--- src/rtl/led_fx_scheduler.sv ---
// led_fx_scheduler: owns the 16-LED bar and shares it between game events.
// Dying (level), hit (pulse) and round-win (pulse) requests are latched,
// arbitrated by fixed priority (win > p1 hit > p2 hit > dying > idle) and
// played back as timed patterns paced by an internal tick prescaler.
//
// Ports:
//   clk         board clock
//   rst_n       asynchronous active-low reset
//   p1_dying    level, player 1 is dying
//   p2_dying    level, player 2 is dying
//   p1_hit      pulse, player 1 took a hit
//   p2_hit      pulse, player 2 took a hit
//   win_req     pulse, round won
//   win_player  sampled with win_req (0 = P1, 1 = P2)
//   led         registered LED drive
//   busy        high while a hit or win pattern is playing
//   state       current FSM state (debug)
module led_fx_scheduler #(
  parameter int unsigned TICK_DIV  = 10_000_000,
  parameter int unsigned HIT_TICKS = 4,
  parameter int unsigned WIN_TICKS = 16
) (
  input  logic        clk,
  input  logic        rst_n,
  input  logic        p1_dying,
  input  logic        p2_dying,
  input  logic        p1_hit,
  input  logic        p2_hit,
  input  logic        win_req,
  input  logic        win_player,
  output logic [15:0] led,
  output logic        busy,
  output logic [1:0]  state
);

  localparam int unsigned PW = (TICK_DIV > 2) ? $clog2(TICK_DIV) : 1;
  localparam logic [PW-1:0] TickMax = PW'(TICK_DIV - 1);
  localparam logic [3:0]    HitLast = 4'(HIT_TICKS - 1);
  localparam logic [3:0]    WinLast = 4'(WIN_TICKS - 1);

  typedef enum logic [1:0] {
    StIdle  = 2'd0,
    StDying = 2'd1,
    StHit   = 2'd2,
    StWin   = 2'd3
  } state_e;

  state_e        state_q, state_d;
  logic [15:0]   led_q, led_d;
  logic [PW-1:0] presc_q, presc_d;
  logic [3:0]    step_q, step_d;
  logic          phase_q, phase_d;
  logic          pend1_q, pend1_d;
  logic          pend2_q, pend2_d;
  logic          pend_win_q, pend_win_d;
  logic          win_p2_q, win_p2_d;
  logic          hit_p2_q, hit_p2_d;

  logic tick, win_ok, eff_win, eff_win_p2, eff1, eff2, any_dying, arb;

  always_comb begin
    tick      = (presc_q == TickMax);
    any_dying = p1_dying | p2_dying;

    // A win request arriving while a win is already playing is dropped.
    win_ok     = win_req & (state_q != StWin);
    eff_win    = pend_win_q | win_ok;
    eff_win_p2 = win_ok ? win_player : win_p2_q;

    // Hits raised during a win belong to the finished round and are discarded.
    eff1 = (pend1_q | p1_hit) & (state_q != StWin);
    eff2 = (pend2_q | p2_hit) & (state_q != StWin);

    // Arbitration: continuous in idle/dying, win preemption or pattern end
    // in hit, pattern end only in win.
    arb = (state_q == StIdle) || (state_q == StDying)
       || ((state_q == StHit) && (eff_win || (tick && step_q == HitLast)))
       || ((state_q == StWin) && tick && step_q == WinLast);

    state_d    = state_q;
    presc_d    = tick ? '0 : presc_q + PW'(1);
    step_d     = step_q;
    phase_d    = phase_q;
    pend1_d    = eff1;
    pend2_d    = eff2;
    pend_win_d = eff_win;
    win_p2_d   = eff_win_p2;
    hit_p2_d   = hit_p2_q;

    if (tick && (state_q == StHit || state_q == StWin)) step_d = step_q + 4'd1;
    if (tick && state_q == StDying) phase_d = ~phase_q;

    if (arb) begin
      if (eff_win) begin
        state_d    = StWin;
        presc_d    = '0;
        step_d     = '0;
        pend_win_d = 1'b0;
        pend1_d    = 1'b0;
        pend2_d    = 1'b0;
      end else if (eff1 || eff2) begin
        // Entry (or back-to-back re-entry) restarts the pattern.
        state_d  = StHit;
        presc_d  = '0;
        step_d   = '0;
        hit_p2_d = ~eff1;
        pend1_d  = 1'b0;
        pend2_d  = eff1 & eff2;
      end else if (any_dying) begin
        state_d = StDying;
        if (state_q != StDying) begin
          presc_d = '0;
          phase_d = 1'b0;
        end
      end else begin
        state_d = StIdle;
      end
    end
  end

  always_comb begin
    led_d = '0;
    unique case (state_q)
      StIdle:  led_d = '0;
      StDying: begin
        led_d[15] = phase_q & p1_dying;
        led_d[0]  = phase_q & p2_dying;
      end
      StHit:   led_d = step_q[0] ? 16'h0000 : (hit_p2_q ? 16'h00FF : 16'hFF00);
      StWin:   led_d = win_p2_q ? (16'h0001 << step_q) : (16'h8000 >> step_q);
      default: led_d = '0;
    endcase
  end

  always_ff @(posedge clk or negedge rst_n) begin
    if (!rst_n) begin
      state_q    <= StIdle;
      led_q      <= '0;
      presc_q    <= '0;
      step_q     <= '0;
      phase_q    <= 1'b0;
      pend1_q    <= 1'b0;
      pend2_q    <= 1'b0;
      pend_win_q <= 1'b0;
      win_p2_q   <= 1'b0;
      hit_p2_q   <= 1'b0;
    end else begin
      state_q    <= state_d;
      led_q      <= led_d;
      presc_q    <= presc_d;
      step_q     <= step_d;
      phase_q    <= phase_d;
      pend1_q    <= pend1_d;
      pend2_q    <= pend2_d;
      pend_win_q <= pend_win_d;
      win_p2_q   <= win_p2_d;
      hit_p2_q   <= hit_p2_d;
    end
  end

  assign led   = led_q;
  assign busy  = (state_q == StHit) || (state_q == StWin);
  assign state = state_q;

endmodule

--- config.mk ---
export PLATFORM = ihp-sg13g2
export DESIGN_NAME = led_fx_scheduler
export DESIGN_NICKNAME = d
export VERILOG_FILES = /design/src/rtl/led_fx_scheduler.sv
export SDC_FILE = /design/constraint.sdc
export NUM_CORES = 1
export LEC_CHECK = 0
export ABC_AREA = 1
export BUFFER_PORTS_ARGS = -buffer_cell sg13g2_buf_2
export CAP_MARGIN = 20
export CORE_ASPECT_RATIO = 2
export CORE_MARGIN = 22
export CORE_UTILIZATION = 25
export DETAILED_ROUTE_END_ITERATION = 6
export HOLD_SLACK_MARGIN = 0.08
export PLACE_DENSITY_LB_ADDON = 0.25
export SLEW_MARGIN = 40
export SYNTH_ARGS = -nofsm -noshare
export SYNTH_HDL_FRONTEND = slang
export SYNTH_SLANG_ARGS = --single-unit
--- constraint.sdc ---
create_clock -name clk -period 3.7 [get_ports clk]
set_input_delay 0.555 -clock clk [delete_from_list [all_inputs] [get_ports clk]]
set_output_delay 0.555 -clock clk [all_outputs]
set_load 0.01 [all_outputs]
# == Yosys cells after proc, flatten, opt, wreduce, memory -nomap -nowiden ==
# Cells that the tools add are included.
# op_classes
addsub,2
eq_ne,8
shifts,2
n_mux,32
bitwise_logic,13
n_reduce_logical,14
# op_table
op,n
$mux W24,6
$mux W16,3
$pmux W14 S2,1
$add A24 B1 Y24 const B,1
$eq A24 B24 Y1 const B,1
$mux W4,4
$shl A1 B4 Y16 const A,1
$shr A16 B4 Y16 const A,1
$mux W1,14
$pmux W1 S4,2
$and A1 B1 Y1,6
$logic_and A1 B1 Y1,6
$logic_or A1 B1 Y1,6
$add A4 B1 Y4 const B,1
$eq A2 B2 Y1 const B,2
$eq A4 B2 Y1 const B,1
$eq A4 B4 Y1 const B,1
$mux W2,2
$or A1 B1 Y1,4
$not A1 Y1,3
$reduce_and A3 Y1,1
$eq A2 B1 Y1 const B,1
$logic_not A2 Y1,1
$ne A2 B1 Y1 const B,1
$ne A2 B2 Y1 const B,1
# word_totals
ff_bits,52
in_bits,8
output_inout_bits,19

# == Logic depth before layout (Yosys ltp) ==
# Gate-level depths: netlist of the first run.
# logic_depth
ltp_word,8
mapped_depth,12
ltp_nobuf,12

# == Worst setup path after synthesis of the first run ==
# No wires, ideal clock.
# synth_timing
path_kind,input -> register
start,input port win_req
end,register presc_q[15]
setup_ps,129
t_arrival_ps,1399
required_time_ps,3571
slack_ps,2172
stages,10
cell_sequence,a21oi_1 -> inv_1 -> a21oi_1 -> o21ai_1 -> buf_2 -> nand2_1 -> nand2_2 -> nor2_1 -> inv_2 -> nor3_1
# synth_between
elab_chain_cells,7
word_cells_on_any_way,8
classes_between,mux (2); bitwise (2); reduce/logical (4)
# synth_lines
element,line,text
"start, declared",29,"input logic win_req,"
$and A1 B1 Y1 (*),66,win_ok = win_req & (state_q != StWin);
$or A1 B1 Y1 (*),67,eff_win = pend_win_q | win_ok;
$logic_or A1 B1 Y1,77,|| ((state_q == StHit) && (eff_win || (tick && step_q == HitLast)))
$logic_and A1 B1 Y1,77,
$logic_or A1 B1 Y1,77,
$logic_or A1 B1 Y1,78,|| ((state_q == StWin) && tick && step_q == WinLast);
$mux W24 (*),93,if (arb) begin
net presc_d[15],50,"logic [PW-1:0] presc_q, presc_d;"
"end signal, assigned",150,presc_q <= presc_d;
"end, declared",50,
# The timed path passes the listed nets; every way through them passes the cells marked *.
# A chain may end at the register's enable or synchronous reset.

# == Worst setup path after layout of the first run ==
# layout_timing
start,register step_q[1]
end,register presc_q[8]
# layout_between
elab_chain_cells,7
word_cells_on_any_way,9
classes_between,eq/ne (2); mux (1); reduce/logical (6)
# layout_lines
element,line,text
"start, declared",51,"logic [3:0] step_q, step_d;"
"start signal, assigned",151,step_q <= step_d;
$eq A4 B2 Y1,77,
$logic_and A1 B1 Y1,77,
$logic_or A1 B1 Y1,77,
$logic_and A1 B1 Y1,77,
$logic_or A1 B1 Y1,77,
$logic_or A1 B1 Y1 (*),78,
$mux W24 (*),93,
net presc_d[8],50,
# Marked as above.

==> results of run 1 <==
## path summary, 6_finish.rpt
kind                             from     endpoint  slack [ns]  cells after the start
setup / recovery            step_q[1]   presc_q[8]        1.68                     11
hold reg to reg            presc_q[0]   presc_q[0]        0.28                      1
hold / removal             presc_q[0]   presc_q[0]        0.28                      1
min in group asynchronous       rst_n  presc_q[15]        0.60                      1
setup reg to reg            step_q[1]   presc_q[8]        1.68                     11
max in group asynchronous       rst_n       led[1]        2.20                      5
## cells by family (layout without fill, tap and decap cells)
group           after synthesis  count (layout)  share of synthesized area
simple gates                159             159                      0.299
mux                           1               1                    0.00389
xor+xnor                      2               2                    0.00622
buf+inv                      43              91                     0.0568
compound gates               42              42                     0.0883
flops                        52              52                      0.546
## sequential cells by signal, indices dropped and copies added, names as in the netlist
signal      flops
win_p2_q        1
pend_win_q      1
pend2_q         1
pend1_q         1
led            16
phase_q         1
hit_p2_q        1
step_q          4
presc_q        24
state           2
## Yosys cell counts (all sizes together)
cell type / n
buf: 13
dfrbpq: 52
mux2: 1
nand2: 39
inv: 30
o21ai: 20
nor2b: 5
nand3: 15
a21oi: 13
nand3b: 1
nand2b: 2
xor2: 1
nor4: 3
nor3: 25
and3: 1
xnor2: 1
and2: 10
a21o: 8
nor2: 42
nand4: 16
a22oi: 1
## metrics by stage
stage,std cells,area [um2],util
2_1_floorplan,299,4660,-
3_5_place_dp,334,4960,0.272
4_1_cts,347,5190,0.285
5_1_grt,347,5190,0.285
6_report,347,5190,0.285
3_3_place_gp,334,4960,0.272
## area by class of cell
class                      count  area (um2)  area share
clock buffer                   9         212      0.0409
clock inverter                 4        21.8     0.00419
inverter                      30         165      0.0318
multi-input combinational    204        1850       0.357
sequential                    52        2550       0.490
timing repair buffer          48         396      0.0761
## placed cells by master, fill, tap and decap left out
cell type and instances:
nand2b_2 1, nor3_2 4, dfrbpq_1 52, nor2_1 41
nor3_1 21, and3_1 1, nand3_1 15, nand4_1 16
nor4_1 3, xnor2_1 1, xor2_1 1, nor2b_1 4
buf_8 9, a21o_1 8, a21oi_1 13, buf_1 22
nor2_2 1, o21ai_1 20, and2_1 10, inv_1 33
nand3b_1 1, nor2b_2 1, mux2_1 1, a22oi_1 1
nand2_1 35, nand2b_1 1, nand2_2 4, inv_2 1
buf_2 26
## worst reg2reg max path: cells and delay by family (launching register included)
kind | cells | stage delay, ns
AO/OA/AOI/OAI | 2 | 0.31
AND/OR/NAND/NOR | 4 | 0.52
buffers and inverters | 5 | 0.83
flip-flops | 1 | 0.24
## routing by layer
layer | wire length (um) | global-route usage | up-vias | part of all wire
Metal5 | 0 | 0 | - | 0
Metal4 | 200 | 0.000425 | 0 | 0.024
Metal3 | 3540 | 0.0519 | 37 | 0.42
Metal2 | 4710 | 0.106 | 946 | 0.56
Metal1 | - | - | 1136 | -
## power groups by stage
stage	registers [mW]	clock network [mW]	logic (mW)
after floorplan	1.00	0	0.297
after global placement	0.990	0	0.486
after detailed placement	0.991	0	0.488
after CTS	0.983	0.330	0.493
after global routing	0.992	0.349	0.549
final	0.982	0.317	0.483
==> summary.txt, run 1 <==
Clocking
  – Worst-path clk slew: 0.03 ns
  – CTS Root Cell: buf_8
  – H-tree levels: 3
  – CTS tree: done
  – Clock sinks: 52
  – Post-cts sizing count: 0
  – Hold_buf cts: 0
  – Clk buf depth: 2
  – TritonCTS buffer count: 9
  – Latest clock arrival within the worst-skew pair: 0.18 ns
  – Post-CTS Setup Inserts: 0

Layout
  – Final nets: 353
  – ANT cells: 0
  – Layout area overhead: 11.4%
  – Layout fillers: 1278
  – Share of post-route cells with drive strength above 1: 0.135

Yosys
  – Synthesized area: 4660 um2
  – Register area share after synthesis: 0.546
  – Yosys reg bits: 52
  – Syn_area_per_cell: 15.6 um2
  – Synthesized net count: around 300
  – Leading area contributor after synthesis: dfrbpq_1
  – Synth warn: 1
  – Distinct cells, synth: 28
  – Main area contributors after synthesis: dfrbpq_1 55%, nor2_1 6.4%, nand2_1 5.4%
  – Cells after Synth: 299
  – Area share of the largest cell type after synthesis: 0.546

STA
  – Final Hold Viols: 0
  – Setup TNS: 0 ns
  – Worst setup margin: 1.68 ns
  – Top achievable clock speed: just under 0.5 GHz
  – Clock skew: 0.00322 ns
  – Worst Max-Slew Pin Slew: 0.400 ns
  – Hold Slack: 0.283 ns
  – Final Max Tran Viols: 0
  – Slew HR: 0.841
  – Post-route minimum period: approximately 2.0 ns
  – Unrepaired setup endpoints after global routing: no
  – Period utilisation layout: 0.547
  – Max-fanout violation count: 0
  – Setup Viol. Count Final: 0

Routing
  – Vias: 2119
  – Post-DRT Antenna Nets: 0
  – Vias per Instance: 6.11
  – Routed WL: roughly 8.4 mm
  – Post-route DRC: 0
  – DRT iter0 DRCs: about 110
  – WL/cell: 24.3 um
  – DRT Pass-1 Iters: 4

Power and ir drop
  – Comb pwr share: 0.271
  – Clock share of power: 0.178
  – P_int: about 1.3 mW
  – Design Power: roughly 1.8 mW
  – Switching Power: ~470 uW
  – Sw frac: 0.265
  – Worst VDD drop: 1.93 mV
  – Register share of total power: 0.551
  – Cell Pwr Density: approximately 340 nW/um2
  – Leakage: 827 nW

GRT
  – Total GRT Usage: 0.0378
  – Vias in the first global route: 2140
  – Initial antenna violation count: 0
  – First-pass GRT wire length: approximately 14 mm
  – Gr ovfl total: 0
  – Largest net degree at the start of global routing: 9

Die
  – FP Rows: 50
  – Die footprint: roughly 33000 um2
  – Core area: 18200 um2
  – I/O pin count: 27
  – Chip Height: 237 um
  – Starting Density: 0.256
  – Num tapcells: 0
  – Die Width: around 140 um

Worst setup path
  – CP max stage cell: nor4_1
  – Startpoint Class: flip-flop
  – WP data arrival: between 2 and 2.5 ns
  – Critical-path cell list: inv_1, buf_1, nor4_1, a22oi_1, o21ai_1, buf_1, nand2_1, nand2_2, buf_1, buf_1, nor3_1
  – Max stage delay on crit path: 0.27 ns
  – Worst Setup End Kind: flip-flop
  – Worst Path Max Fanout: 8
  – WP buf/inv: 5
  – Worst path top cell family by delay: buffers and inverters
  – WP data required: 3.75 ns
  – WS Path Type: reg2reg
  – Most frequent CP cell: buf_1

Worst hold path
  – HP Class: reg2reg

Flow run
  – Max Cap Viol: 0

Placement
  – Place WS: 1.71 ns
  – # port buffers: 26
  – HPWL after DPL: 6.56 mm
  – GPL Wtd Cong: just under 0.5

Outcome
  – Status: finished, final reports clean
(Power assumes the default switching activity.)
==> inputs of run 2 (changes only) <==
clock period = 1.9 ns   (was 3.7 ns; I/O delays follow)
==> run 2 against run 1 <==
- cell area rose by 0.87%
- worst setup slack worse by 1.4 ns
- register-to-register slack got worse by 1.4 ns
- worst hold slack got worse by 0.0022 ns
- wire length is 1.8% lower
- non-clock buffer count rose by 6
- fmax rose by 23%
- critical path depth down 3
- cell count increased by 1.7%
- first-iteration DRC count up 36%
- count of clock-buffer cells in the layout is the same
- global-route usage down 0.052 points
- highest routed layer unchanged
==> summary.txt, run 2 (same netlist as run 1, synthesis figures left out) <==
Die
  – Die Width: 141 um
  – I/O pin count: 27
  – FP Rows: 50
  – Die footprint: 33300 um2
  – Starting Density: 0.256
  – Num tapcells: 0
  – Core area: approximately 18000 um2
  – Chip Height: 237 um

STA
  – Unrepaired setup endpoints after global routing: no
  – Setup TNS: 0 ns
  – Max-fanout violation count: 0
  – Slew HR: 0.855
  – Final Max Tran Viols: 0
  – Setup Viol. Count Final: 0
  – Post-route minimum period: 1.64 ns
  – Clock skew: roughly 0.0067 ns
  – Period utilisation layout: 0.865
  – Worst Max-Slew Pin Slew: 0.365 ns
  – Final Hold Viols: 0
  – Top achievable clock speed: 0.609 GHz

Routing
  – Metal2 WL: slightly below 5 mm
  – Routed wl Metal4: 83 um
  – Metal3 wire length: about 3.4 mm
  – DRT iter0 DRCs: 144
  – Highest Signal Layer: Metal4
  – Post-route DRC: 0
  – DRT Pass-1 Iters: 4
  – Vias: 2078
  – WL/cell: 23.5 um
  – Post-DRT Antenna Nets: 0
  – Vias per Instance: 5.89
  – Routed WL: 8.29 mm

Clocking
  – TritonCTS buffer count: 9
  – CTS tree: done
  – CTS Root Cell: buf_8
  – Post-CTS Setup Inserts: 0
  – Latest clock arrival within the worst-skew pair: 0.18 ns
  – Hold_buf cts: 0
  – Worst-path clk slew: roughly 0.040 ns
  – H-tree levels: 3
  – Post-cts sizing count: 0
  – Clock sinks: 52
  – Clk buf depth: 2

Layout
  – Most frequent cells in the layout: 52 x dfrbpq_1, 41 x nor2_1, 35 x nand2_1, 33 x inv_1
  – Commonest non-fill, non-tap cell in the layout: dfrbpq_1
  – ANT cells: 0
  – Final instance count without filler cells: around 350
  – Biggest register: presc_q
  – Max FFs per register: 24
  – Final nets: 359
  – Layout area overhead: 12.3%
  – Layout fillers: between 1000 and 1500
  – Share of post-route cells with drive strength above 1: 0.136

Worst setup path
  – CP Depth: 8
  – WS Path Type: reg2reg
  – WP data arrival: roughly 1.7 ns
  – WP data required: around 2.0 ns
  – CP Capture Point: presc_q[22]
  – Startpoint Class: flip-flop
  – Max stage delay on crit path: 0.29 ns
  – CP Launch Point: presc_q[0]
  – Worst Path Max Fanout: 5
  – RR Endpoint: presc_q[22]
  – Worst r2r src: presc_q[0]
  – FF-to-FF setup slack: about 0.26 ns
  – Worst Reg-to-Reg Cells: 8
  – Critical-path cell list: nand2_2, nor3_2, nand4_1, nor3_2, nand4_1, nor4_1, o21ai_1, nor2b_1
  – CP max stage cell: nand4_1
  – Worst Setup End Kind: flip-flop
  – Worst path top cell family by delay: simple AND/OR/NAND/NOR gates
  – WP buf/inv: 0

GRT
  – Initial antenna violation count: 0
  – Gr ovfl total: 0
  – First-pass GRT wire length: approximately 14 mm
  – Largest net degree at the start of global routing: 9
  – Total GRT Usage: 0.0373
  – Vias in the first global route: 2200

Worst hold path
  – HP Class: in2reg
  – Hold Crit Depth: 3

Placement
  – HPWL after DPL: 6.64 mm
  – GPL Wtd Cong: 0.487
  – # port buffers: 26
  – Placed cell count: 340

Power and ir drop
  – Worst VDD drop: 4.53 mV
  – Cell Pwr Density: 663 nW/um2
  – Leakage: about 820 nW
  – Design Power: around 3.5 mW

Flow run
  – Max Cap Viol: 0

Outcome
  – Status: finished, final reports clean
## run 2: through the flow
stage / worst slack [ns] / util / cell area, um2 / hold WS, ns
2_1_floorplan: 0.494 / - / 4660 / 0.259
3_3_place_gp: 0.327 / 0.275 / 5010 / 0.269
3_5_place_dp: 0.264 / 0.275 / 5010 / 0.274
4_1_cts: 0.255 / 0.287 / 5240 / 0.270
5_1_grt: 0.0815 / 0.287 / 5240 / 0.265
6_report: 0.257 / 0.287 / 5240 / 0.281
## run 2: report_power, final
part	switching, mW	internal, mW
clock network	0.269	0.355
registers	0.0693	1.85
logic	0.583	0.346
## run 2: metal layers
| layer | GRT usage | vias up |
|---|---|---|
| Metal5 | 0 | - |
| Metal4 | 0 | 0 |
| Metal3 | 0.0511 | 19 |
| Metal2 | 0.105 | 910 |
| Metal1 | - | 1149 |
## run 2: cell type report
class | instances | area (um2) | share of cell area
Sequential cell | 52 | 2550 | 0.486
Clock buffer | 9 | 212 | 0.0405
Clock inverter | 4 | 21.8 | 0.00416
Inverter | 30 | 165 | 0.0315
Timing Repair Buffer | 54 | 441 | 0.0841
Multi-Input combinational cell | 204 | 1850 | 0.354
## run 2: how the worst min path moves through the flow
stage | start | endpoint | slack [ns]
CTS | win_player | win_p2_q | 0.27
floorplan | presc_q[0] | presc_q[0] | 0.26
detailed placement | presc_q[0] | presc_q[0] | 0.27
global route | win_player | win_p2_q | 0.26
finish | win_player | win_p2_q | 0.28
global placement | presc_q[0] | presc_q[0] | 0.27
## run 2: worst reg2reg max path: stages, from the launching register on
cell and delay [ns]:
dfrbpq_1 0.20, nand2_2 0.08, nor3_2 0.12, nand4_1 0.20, nor3_2 0.17, nand4_1 0.29
nor4_1 0.27, o21ai_1 0.12, nor2b_1 0.08
